--- src/rtl/seq_shifter.sv ---
// Multi-cycle shift/rotate unit. The operand moves by at most STEP bit
// positions per clock, so a narrow shifter can replace a full-width barrel.
// A start/ready/done handshake lets a multi-cycle controller stall on it.
module seq_shifter #(
    parameter int unsigned WIDTH = 32,
    parameter int unsigned STEP  = 4,
    localparam int unsigned SHW  = $clog2(WIDTH)
) (
    input  logic             clk,
    input  logic             reset,
    input  logic             start,
    input  logic [WIDTH-1:0] data_in,
    input  logic [SHW-1:0]   shamt,
    input  logic [2:0]       mode,
    output logic             ready,
    output logic             done,
    output logic [WIDTH-1:0] result
);

    typedef enum logic [1:0] {
        StIdle,
        StShift,
        StDone
    } state_e;

    localparam logic [2:0] OpSll = 3'b000;
    localparam logic [2:0] OpSrl = 3'b001;
    localparam logic [2:0] OpSra = 3'b011;
    localparam logic [2:0] OpRol = 3'b100;
    localparam logic [2:0] OpRor = 3'b101;

    localparam logic [SHW-1:0] StepAmt  = SHW'(STEP);
    localparam logic [SHW:0]   WidthExt = (SHW+1)'(WIDTH);

    state_e           state_q, state_d;
    logic [WIDTH-1:0] acc_q, acc_d;
    logic [SHW-1:0]   rem_q, rem_d;
    logic [2:0]       op_q, op_d;
    logic [WIDTH-1:0] result_q, result_d;

    logic [SHW-1:0]   step_k;
    logic [WIDTH-1:0] step_acc;
    logic             accept;

    // True for the five codes that actually move bits; others pass through.
    function automatic logic is_shift_op(input logic [2:0] op);
        logic r;
        r = 1'b0;
        case (op)
            OpSll, OpSrl, OpSra, OpRol, OpRor: r = 1'b1;
            default:                           r = 1'b0;
        endcase
        return r;
    endfunction

    // One partial step of the selected operation by k positions (k < WIDTH).
    function automatic logic [WIDTH-1:0] step_op(input logic [WIDTH-1:0] a,
                                                 input logic [2:0]       op,
                                                 input logic [SHW-1:0]   k);
        logic [WIDTH-1:0] r;
        logic [SHW:0]     inv;
        // Complementary amount for the wrap-around half of a rotate; k=0
        // gives WIDTH, which shifts everything out and leaves a clean OR.
        inv = WidthExt - {1'b0, k};
        r   = a;
        case (op)
            OpSll:   r = a << k;
            OpSrl:   r = a >> k;
            OpSra:   r = WIDTH'($unsigned($signed(a) >>> k));
            OpRol:   r = (a << k) | (a >> inv);
            OpRor:   r = (a >> k) | (a << inv);
            default: r = a;
        endcase
        return r;
    endfunction

    // Move at most STEP positions this clock; never more than what remains.
    always_comb begin
        step_k   = (rem_q < StepAmt) ? rem_q : StepAmt;
        step_acc = step_op(acc_q, op_q, step_k);
    end

    // ready is a pure function of registered state, so start can be taken
    // in both IDLE and DONE (back-to-back operations).
    always_comb begin
        accept = start && (state_q != StShift);
    end

    // State register.
    always_ff @(posedge clk) begin
        if (reset) begin
            state_q <= StIdle;
        end else begin
            state_q <= state_d;
        end
    end

    // Next-state logic.
    always_comb begin
        state_d = state_q;
        unique case (state_q)
            StIdle, StDone: begin
                state_d = start ? StShift : StIdle;
            end
            StShift: begin
                state_d = (rem_q == '0) ? StDone : StShift;
            end
            default: begin
                state_d = StIdle;
            end
        endcase
    end

    // Outputs come straight from registers; no input reaches them combinationally.
    always_comb begin
        ready  = (state_q != StShift);
        done   = (state_q == StDone);
        result = result_q;
    end

    // Datapath next values: load on accept, step while shifting, publish at the end.
    always_comb begin
        acc_d    = acc_q;
        rem_d    = rem_q;
        op_d     = op_q;
        result_d = result_q;
        if (accept) begin
            acc_d = data_in;
            op_d  = mode;
            // Pass-through codes skip straight to DONE on the next clock.
            rem_d = is_shift_op(mode) ? shamt : '0;
        end else if (state_q == StShift) begin
            if (rem_q == '0) begin
                result_d = acc_q;
            end else begin
                acc_d = step_acc;
                rem_d = rem_q - step_k;
            end
        end
    end

    // Datapath registers; reset discards any in-flight operation.
    always_ff @(posedge clk) begin
        if (reset) begin
            acc_q    <= '0;
            rem_q    <= '0;
            op_q     <= '0;
            result_q <= '0;
        end else begin
            acc_q    <= acc_d;
            rem_q    <= rem_d;
            op_q     <= op_d;
            result_q <= result_d;
        end
    end

endmodule

--- config.mk ---
export PLATFORM = asap7
export DESIGN_NAME = seq_shifter
export DESIGN_NICKNAME = d
export VERILOG_FILES = /design/src/rtl/seq_shifter.sv
export SDC_FILE = /design/constraint.sdc
export NUM_CORES = 1
export LEC_CHECK = 0
export BUFFER_PORTS_ARGS = -buffer_cell BUFx4_ASAP7_75t_R
export CAP_MARGIN = 15
export CORE_ASPECT_RATIO = 0.9
export CORE_MARGIN = 1
export CORE_UTILIZATION = 35
export CORNER = WC
export CTS_CLUSTER_SIZE = 12
export DETAILED_ROUTE_END_ITERATION = 7
export GPL_TIMING_DRIVEN = 0
export HOLD_SLACK_MARGIN = 2.0
export PLACE_DENSITY = 0.55
export SETUP_SLACK_MARGIN = 50.0
export SLEW_MARGIN = 20
export SYNTH_ARGS = -nofsm -noshare
export SYNTH_HDL_FRONTEND = slang
export SYNTH_SLANG_ARGS = --single-unit
--- constraint.sdc ---
# times in ps, capacitances in fF
create_clock -name clk -period 1020 [get_ports clk]
set_input_delay 102 -clock clk [delete_from_list [all_inputs] [get_ports clk]]
set_output_delay 102 -clock clk [all_outputs]
set_load 10 [all_outputs]
==> out/metrics.cfg, run 1 <==
[status]
status=finished, final reports clean

[timing]
min_period_ps=568
final.setup.worst_slack_ps=452
fin_skew_ps=7.48
rsz0062_at_grt=no
drv_slew=0
hold_viol=0
max_freq_mhz=1760
setup_tns_ps=0
tightestPinTransition_ps=131
relSlewSlack=0.592
setup_viol=0
fin_crit_sh=0.557

[floorplanning]
core_um2=255
die_y_um=17.2
dieArea_um2=325
pin_count=77
die_w_um=18.9
row_count=56
initial_utilization=0.353

[grt]
grtUsageTotal=0.112
grt_pass1_wl_mm=4.44
grt_pass1_vias=7172
grt.busiest_layer=M2
overflow=0
grtUsagem2=0.273
use_m3=0.207
grt_max_degree=16
use_m4=0.0411

[clocking]
ctsLongestPathBuffers=2
cts_tree=done
clock_latency_ps=98
clock-sinks=74
path_clk_slew_ps=42
cts_hold_buffers=0
cts_setup_buffers=0
cts_buffers=9
ctsHtreeMaxLevel=3
cts_root_buf=BUFx4
post_cts_resized=0

[finish]
nNetsFinal=933
final_cell_area_um2=103
antenna_cells=0
areaGrowthSynthToFinish_pct=15.0
nFillCells=1356
drive_gt1_frac=0.456

[synth]
synth_area_um2=90.0
yosys-top-cells-area=DFFHQNx1 24%, OA211x2 9.8%, BUFx2 8.1%
yosys_warnings=1
ys_seq_area_frac=0.240
ys_ff_latch=74
avgSynthCellArea_um2=0.112
synth_top_area_share=0.240
async_reset_ff_frac=0
synthFlopType=DFFHQNx1
ys_types=42
synth.most_common_cell=BUFx2
syn_inst=803
yosys-top-cells-count=100 x BUFx2, 80 x INVx1, 76 x OA211x2
syn-num-nets=846
synth_area_leader_cell=DFFHQNx1

[place]
dpl-instance-area_um2=101
pre_cts_slack_ps=476
dpl.hpwl_mm=2.33
gp_congestion=0.639
port_buffers=76

[setup_path]
crit_family=buffers and inverters
crit_top_cell=BUFx3
cpMaxStageDelayCell=DFFHQNx1
path_class=reg -> reg
worst-path-buf-inv=4
crit_chain=BUFx3, INVx1, NAND2x1, BUFx3, BUFx3, OR3x1, OA211x2, AOI211x1, OA21x2
startpoint_type=flop
cp_slowest_stage_delay_ps=86
cp_data_required_time_ps=1099
cp.arrival_ps=648
endpoint_kind=flop
path_max_fanout=10

[power]
power_w=0.000280
pwr_density_cell_nw_per_um2=2700
peakVddDrop_v=0.000750
p_leak_nw=1350

[routing]
ant_nets=0
wl_per_cell_um=3.09
wl_m2_mm=1.22
m4_length_um=401
first_pass_iters=4
route.vias.total=8539
route.detailed.drc=0
vias_per_cell=8.48
wl_mm=3.11
dr_wl_m3_mm=1.38
drtIter0Drc=280

[min_path]
hp-class=in -> reg

[flow_run]
maxCapViolCount=0

## routing by layer
layer	vias to the layer above	part of all wire
M1	3024	-
M2	4622	0.39
M3	793	0.44
M4	98	0.13
M5	2	0.034
M6	0	0.00096
M7	-	0
## worst min-delay path: stages
cell	delay, ps
BUFx4	35
AOI21x1	18
AOI221x1	20
## through the flow
| stage | std cells | utilization | hold slack (ps) |
|---|---|---|---|
| 2_1_floorplan | 803 | - | 105 |
| 3_3_place_gp | 991 | 0.397 | 111 |
| 3_5_place_dp | 991 | 0.397 | 111 |
| 4_1_cts | 1007 | 0.406 | 52.0 |
| 5_1_grt | 1007 | 0.406 | 50.0 |
| 6_report | 1007 | 0.406 | 54.3 |
## placed cells by master, fill, tap and decap left out, types with 14 or more instances in the layout
cell and instances:
OA21x2 65, BUFx3 15, NAND2x1 58, NOR2x1 17, DFFHQNx1 74, AO21x1 56
AOI21x1 17, OR4x1 14, AND3x1 29, AND2x2 25, AO221x1 29, OR3x1 56
INVx1 80, BUFx4 85, OA211x2 76, BUFx2 100
## cell families after synthesis
logic type,Yosys count,synth area share
AOI/OAI and AO/OA,289,0.367
xor gates and xnor gates,1,0.00178
buffers and inverters,200,0.143
DFF,74,0.240
and+or+nand+nor,239,0.249
## layout make-up
type | instances | area, um^2 | share of cell area
Inverter | 81 | 3.56 | 0.0344
Clock inverter | 6 | 1.09 | 0.0106
Clock buffer | 10 | 1.36 | 0.0131
Timing Repair Buffer | 76 | 7.76 | 0.0750
Tap cell | 112 | 3.27 | 0.0316
Multi-Input combinational cell | 529 | 55.6 | 0.537
Sequential cell | 74 | 21.6 | 0.209
Buffer | 119 | 9.27 | 0.0896
## sequential cells by signal, summed over array words and instances, names as in the netlist
signal,flops
acc_q,32
op_q,3
rem_q,5
result,32
state_q,2
## worst paths after layout
| kind | startpoint | end | slack [ps] | depth (start not counted) |
|---|---|---|---|---|
| worst max-delay path | rem_q[1]$_SDFFE_PP0P_ | acc_q[8]$_SDFFE_PP0P_ | 452 | 9 |
| worst min-delay path | data_in[15] | acc_q[15]$_SDFFE_PP0P_ | 54 | 3 |
| worst max register to register | rem_q[1]$_SDFFE_PP0P_ | acc_q[8]$_SDFFE_PP0P_ | 452 | 9 |
| worst min register to register | state_q[0]$_SDFF_PP0_ | state_q[0]$_SDFF_PP0_ | 114 | 2 |
## power by group
part	switching, W	leakage (nW)	total (W)	internal, W
Combinational	0.0000742	1110	0.000138	0.0000624
Clock	0.0000302	36.2	0.0000539	0.0000237
Sequential	0.00000884	201	0.0000882	0.0000792
No activity file was read; power rests on OpenSTA's default activity.
==> run 2: changes to the inputs <==
--- a/config.mk
+++ b/config.mk
@@ -5,6 +5,7 @@
 export SDC_FILE = /design/constraint.sdc
 export NUM_CORES = 1
 export LEC_CHECK = 0
+export ABC_AREA = 1
 export BUFFER_PORTS_ARGS = -buffer_cell BUFx4_ASAP7_75t_R
 export CAP_MARGIN = 15
 export CORE_ASPECT_RATIO = 0.9
==> constraint.sdc (replaced) <==
# times in ps, capacitances in fF
create_clock -name clk -period 530 [get_ports clk]
set_input_delay 53 -clock clk [delete_from_list [all_inputs] [get_ports clk]]
set_output_delay 53 -clock clk [all_outputs]
set_load 10 [all_outputs]
==> run 2 against run 1 <==
Worst setup slack worse by 390 ps. Largest cell class unchanged. Via count fell by 4.5%. Critical endpoint is now acc_q[2]$_SDFFE_PP0P_. Sequential share of layout area down 1.9 points. Clock-buffer cell count grew 4.
==> out/metrics.cfg, run 2 <==
[floorplanning]
die_y_um=17.6  ; +2.5%
pin_count=77  ; unchanged
dieArea_um2=342  ; +5.1%
die_w_um=19.4  ; +2.5%
row_count=57  ; +1.8%
initial_utilization=0.357  ; +0.00347
core_um2=267  ; +4.7%

[clocking]
cts_root_buf=BUFx4
clock-sinks=74  ; unchanged
cts_buffers=9  ; unchanged
ctsHtreeMaxLevel=3  ; unchanged
ctsLongestPathBuffers=2  ; unchanged
clock_latency_ps=98  ; about the same
cts_tree=done
path_clk_slew_ps=41  ; -2 ps

[setup_path]
rr_worst_depth=8  ; -1
timing.rr.end=acc_q[2]$_SDFFE_PP0P_
path_max_fanout=10  ; unchanged
worst_r2r_startpoint=rem_q[0]$_SDFFE_PP0P_
setup.worst_path.end=acc_q[2]$_SDFFE_PP0P_
path_class=reg -> reg
startpoint_type=flop
crit_start=rem_q[0]$_SDFFE_PP0P_
endpoint_kind=flop
cp.arrival_ps=547  ; -100 ps
r2r_setup_slack_ps=57  ; -394 ps
cp_data_required_time_ps=605  ; -495 ps

[power]
p_sw_frac=0.438  ; +0.0334
p_comb_frac=0.533  ; +0.041
p_leak_nw=1440  ; +6.7%
peakVddDrop_v=0.00145  ; +94%
p_sw_w=0.000255  ; +130%
p_seq_frac=0.289  ; -0.026
pwr-share-clk=0.178  ; -0.015
power.internal_w=0.000326  ; +97%
pwr_density_cell_nw_per_um2=5130  ; +90%

[synth]
ys_ff_latch=74  ; unchanged
avgSynthCellArea_um2=0.112  ; -0.33%
synth_top_area_share=0.227  ; -0.0130
synth_area_leader_cell=DFFHQNx1
syn_inst=852  ; +6.1%
syn-num-nets=895  ; +5.8%
synth_area_um2=95.2  ; +5.8%
yosys-top-cells-area=DFFHQNx1 23%, OAI21x1 16%, AOI21x1 15%
ys_types=27  ; -36%
yosys_warnings=1  ; unchanged
async_reset_ff_frac=0  ; unchanged
ys_seq_area_frac=0.227  ; -0.0130
synth.most_common_cell=OAI21x1
synthFlopType=DFFHQNx1
yosys-top-cells-count=128 x OAI21x1, 124 x AOI21x1, 110 x NAND2x1

[grt]
grt_pass1_vias=7453  ; +3.9%
grt_max_degree=13  ; -3
overflow=0  ; unchanged
grtUsageTotal=0.105  ; -0.00714
grt_pass1_wl_mm=4.35  ; -2.0%

[finish]
nNetsFinal=1025  ; +9.9%
final_cell_mix=128 x OAI21x1, 124 x AOI21x1, 101 x NAND2x1
stdcell_count=1101  ; +9.3%
multiInputGateArea_um2=65.4  ; +18%
nFillCells=1469  ; +8.3%
final_common_cell=OAI21x1
final_cell_area_um2=114  ; +9.8%
drive_gt1_frac=0.344  ; -0.111
antenna_cells=0  ; unchanged
areaGrowthSynthToFinish_pct=19.4
area.sequential_um2=21.6  ; about the same

[place]
gp_congestion=0.612  ; -4.2%
port_buffers=75  ; -1.3%
dpl-instance-area_um2=106  ; +5.1%
dpl.hpwl_mm=2.21  ; -5.0%
dp_cells=1041  ; +5.0%

[timing]
drv_slew=0  ; unchanged
hold_viol=0  ; unchanged
min_period_ps=473  ; -95.6 ps
fin_crit_sh=0.892  ; +0.335
whs_ps=16.2  ; -38.1 ps
setup_tns_ps=0  ; unchanged
tightestPinTransition_ps=133  ; +2.08 ps
fin_skew_ps=7.49  ; +0.0110 ps
max_freq_mhz=2120  ; +20%
setup_viol=0  ; unchanged
relSlewSlack=0.585  ; -0.00649
rsz0062_at_grt=yes

[flow_run]
maxCapViolCount=0  ; unchanged

[routing]
wl_mm=2.98  ; -4.3%
route.vias.total=8152  ; -4.5%
first_pass_iters=4  ; unchanged
vias_per_cell=7.40  ; -13%
wl_per_cell_um=2.70  ; -13%
drtIter0Drc=93  ; -67%
route.detailed.drc=0  ; unchanged
ant_nets=0  ; unchanged

[min_path]
hp-class=in -> reg

[status]
status=finished, final reports clean

run 2: cell count changes in the layout (fill, tap and decap cells not counted), sizes merged, moves of 19 or more:
cell	previous run	this run
OAI21	13	128
AOI21	17	124
OA211	76	2
NAND2	58	112
OR3	57	5
NOR2	17	52
AO221	29	0
OA21	65	94
AND3	30	11
run 2: cells by family (layout without fill, tap and decap cells):
kind of cell,Yosys count,in the layout,synth area share
compound gates,410,410,0.472
simple gates,212,212,0.206
buf+inv,156,291,0.0945
flops,74,74,0.227
run 2: metal layers:
layer | wire [um] | track usage | up-vias | share of wire
M7 | 0 | 0 | - | 0
M6 | 0 | 0 | 0 | 0
M5 | 63 | 0.0164 | 0 | 0.021
M4 | 270 | 0.0322 | 56 | 0.091
M3 | 1380 | 0.210 | 508 | 0.46
M2 | 1260 | 0.251 | 4481 | 0.42
M1 | - | - | 3107 | -
run 2: timing repair:
action,in CTS,in global routing
hold buffers,15,0
setup buffers,11,15
gates cloned,0,3
gates resized for setup,22,44
setup endpoints to repair,61,43
pin swaps,3,5
hold endpoints to repair,15,0
run 2: layout make-up:
type	instances	share of cell area
repair buffers	118	0.0980
clock inverters	2	0.00128
repair inverters	1	0.000513
clock buffers	14	0.0168
flip-flops and latches	74	0.190
well taps	114	0.0293
plain buffers	63	0.0521
multi-input cells	622	0.575
inverters	93	0.0368
run 2: power by group through the flow:
stage	logic, W	clock network [W]	registers, W
3_3_place_gp	0.000288	0	0.000174
5_1_grt	0.000323	0.000109	0.000169
3_5_place_dp	0.000289	0	0.000174
2_1_floorplan	0.000236	0	0.000172
6_report	0.000311	0.000104	0.000168
4_1_cts	0.000297	0.000105	0.000169
run 2: stage by stage:
step / total power, W / setup WS (ps) / util
detailed placement: 0.000463 / -0.612 / 0.398
floorplan: 0.000407 / 61.4 / -
finish: 0.000583 / 57.5 / 0.426
global placement: 0.000462 / -0.777 / 0.398
CTS: 0.000570 / 48.0 / 0.415
global route: 0.000601 / 44.5 / 0.426
run 2: how the worst min path moves through the flow:
stage                         endpoint  slack (ps)               startpoint  depth (start not counted)
2_1_floorplan   acc_q[25]$_SDFFE_PP0P_          66              data_in[25]                          2
3_3_place_gp   result[15]$_SDFFE_PP0P_          79  result[15]$_SDFFE_PP0P_                          1
3_5_place_dp   result[15]$_SDFFE_PP0P_          79  result[15]$_SDFFE_PP0P_                          1
4_1_cts         acc_q[25]$_SDFFE_PP0P_          14                    reset                          3
5_1_grt         acc_q[25]$_SDFFE_PP0P_          15                    reset                          3
6_report        acc_q[25]$_SDFFE_PP0P_          16                    reset                          3
run 2: worst max-delay path, stage by stage, from the launching register on:
cell      delay [ps]
DFFHQNx1         111
BUFx2             85
BUFx3             76
OAI21x1           43
OAI21x1           29
AOI21x1           23
AOI21x1           29
OAI21x1           22
AOI21x1           23
==> run 3: changes to the inputs <==
--- a/config.mk
+++ b/config.mk
@@ -16,7 +16,7 @@
 export DETAILED_ROUTE_END_ITERATION = 7
 export GPL_TIMING_DRIVEN = 0
 export HOLD_SLACK_MARGIN = 2.0
-export PLACE_DENSITY = 0.55
+export PLACE_DENSITY_LB_ADDON = 0.3
 export SETUP_SLACK_MARGIN = 50.0
 export SLEW_MARGIN = 20
 export SYNTH_ARGS = -nofsm -noshare
==> constraint.sdc (replaced) <==
# times in ps, capacitances in fF
create_clock -name clk -period 516 [get_ports clk]
set_input_delay 51.6 -clock clk [delete_from_list [all_inputs] [get_ports clk]]
set_output_delay 51.6 -clock clk [all_outputs]
set_load 10 [all_outputs]
==> run 3 against run 2 <==
Clock skew about the same. Critical path depth increased by 2. Via count increased by 1.2%. Design area increased by 0.35%. Maximum frequency increased by 0.12%. Worst hold slack improved by 3.6 ps. Worst setup slack got worse by 13 ps. Sequential share of layout area decreased by 0.065 points. First-iteration DRC count increased by 56%. Global-route usage decreased by 0.31 points. Register-to-register slack got worse by 13 ps. Cell count decreased by 0.18%.
==> out/metrics.cfg, run 3 (synthesized netlist as in run 2, its figures left out) <==
[power]
peakVddDrop_v=0.00157  ; +8.2%
p_comb_frac=0.522  ; -0.011
p_leak_nw=1470  ; +1.8%
p_sw_frac=0.428  ; -0.0102
pwr_density_cell_nw_per_um2=5330  ; +3.9%
power.internal_w=0.000346  ; +6.1%
p_sw_w=0.000260  ; +1.8%
p_seq_frac=0.285  ; -0.004
pwr-share-clk=0.193  ; +0.015

[floorplanning]
die_y_um=17.6  ; unchanged
pin_count=77  ; unchanged
die_w_um=19.4  ; unchanged
initial_utilization=0.357  ; unchanged
row_count=57  ; unchanged
dieArea_um2=342  ; unchanged
core_um2=267  ; unchanged

[place]
dp_cells=1041  ; unchanged
dpl-instance-area_um2=106  ; about the same
dpl.hpwl_mm=2.17  ; -1.8%
port_buffers=75  ; unchanged
gp_congestion=0.629  ; +2.8%

[timing]
hold_viol=0  ; unchanged
setup_viol=0  ; unchanged
relSlewSlack=0.581  ; -0.00438
whs_ps=19.7  ; +3.56 ps
rsz0062_at_grt=yes
drv_slew=0  ; unchanged
max_freq_mhz=2120  ; +0.12%
fin_skew_ps=7.47  ; -0.0229 ps
tightestPinTransition_ps=134  ; +1.40 ps
min_period_ps=472  ; -0.577 ps
fin_crit_sh=0.915  ; +0.0231

[routing]
route.detailed.drc=0  ; unchanged
ant_nets=0  ; unchanged
wl_per_cell_um=2.64  ; -2.5%
route.vias.total=8249  ; +1.2%
first_pass_iters=4  ; unchanged
drtIter0Drc=145  ; +56%
vias_per_cell=7.51  ; +1.4%
wl_mm=2.90  ; -2.7%

[finish]
nNetsFinal=1023  ; -0.20%
stdcell_count=1099  ; -0.18%
antenna_cells=0  ; unchanged
areaGrowthSynthToFinish_pct=19.8
final_cell_mix=128 x OAI21x1, 124 x AOI21x1, 103 x NAND2x1
final_cell_area_um2=114  ; +0.35%
final_common_cell=OAI21x1
drive_gt1_frac=0.340  ; -0.00438
nFillCells=1454  ; -1.0%

[setup_path]
worst_r2r_startpoint=rem_q[3]$_SDFFE_PP0P_
endpoint_kind=flop
cp.arrival_ps=547  ; about the same
r2r_setup_slack_ps=44  ; -13 ps
path_max_fanout=7  ; -3
startpoint_type=flop
crit_start=rem_q[3]$_SDFFE_PP0P_
path_class=reg -> reg
cp_data_required_time_ps=591  ; -14 ps

[clocking]
cts_tree=done
path_clk_slew_ps=39  ; -2 ps
cts_buffers=9  ; unchanged
clock-sinks=74  ; unchanged
cts_root_buf=BUFx4
ctsLongestPathBuffers=2  ; unchanged
clock_latency_ps=98  ; about the same
ctsHtreeMaxLevel=3  ; unchanged

[status]
status=finished, final reports clean

[grt]
grt_pass1_vias=7572  ; +1.6%
grt_max_degree=13  ; unchanged
grtUsageTotal=0.102  ; -0.00307
grt_pass1_wl_mm=4.29  ; -1.5%
overflow=0  ; unchanged

[min_path]
hp-class=in -> reg
hold_start=reset

[flow_run]
maxCapViolCount=0  ; unchanged

run 3: timing repair:
action / CTS / global route
pin swaps: 4 / 10
endpoints found under the setup margin: 65 / 61
gates resized for setup: 39 / 35
endpoints found under the hold margin: 15 / 0
setup buffers: 13 / 12
gates cloned: 1 / 1
hold buffers: 15 / 0
run 3: per-stage QoR:
stage / setup TNS, ps / total power, W / setup WS, ps / util
final: 0 / 0.000607 / 44.1 / 0.427
after global routing: 0 / 0.000624 / 31.8 / 0.427
after CTS: 0 / 0.000600 / 46.3 / 0.419
after detailed placement: -207 / 0.000474 / -12.7 / 0.398
after global placement: -204 / 0.000473 / -12.2 / 0.398
after floorplan: 0 / 0.000418 / 55.0 / -
run 3: critical path, cell delays in order (launching register included):
cell and delay, ps:
DFFHQNx1 117, NAND2x2 37, NOR2x2 37, NAND2x2 38, NAND2x2 19, AND2x4 33
NOR2x2 34, INVx4 36, BUFx6f 38, AO21x1 35, AOI21x1 19
run 3: layout make-up:
| type | count | area [um^2] | share of cell area |
|---|---|---|---|
| Tap cell | 114 | 3.32 | 0.0292 |
| Sequential cell | 74 | 21.6 | 0.189 |
| Timing Repair Buffer | 117 | 11.6 | 0.102 |
| Clock inverter | 1 | 0.0729 | 0.000639 |
| Multi-Input combinational cell | 622 | 65.1 | 0.571 |
| Buffer | 63 | 5.88 | 0.0515 |
| Clock buffer | 15 | 2.25 | 0.0197 |
| Inverter | 93 | 4.23 | 0.0371 |
run 3: final timing paths:
path                             end  cells after the start
min            acc_q[2]$_SDFFE_PP0P_                      3
max reg2reg   acc_q[11]$_SDFFE_PP0P_                     10
min reg2reg  result[15]$_SDFFE_PP0P_                      1
max           acc_q[11]$_SDFFE_PP0P_                     10
run 3: power groups by stage:
stage / clock network [W] / registers, W / logic (W)
after floorplan: 0 / 0.000176 / 0.000242
after global placement: 0 / 0.000179 / 0.000294
after detailed placement: 0 / 0.000179 / 0.000295
after CTS: 0.000119 / 0.000173 / 0.000308
after global routing: 0.000122 / 0.000174 / 0.000329
final: 0.000117 / 0.000173 / 0.000317
run 3: routing by layer:
layer  up-vias  track usage  wire (um)  part of all wire
M7           -            0          0                 0
M6           0            0          0                 0
M5           0       0.0186         68             0.023
M4          71       0.0323        293              0.10
M3         536        0.203       1360              0.47
M2        4539        0.242       1170              0.40
M1        3103            -          -                 -
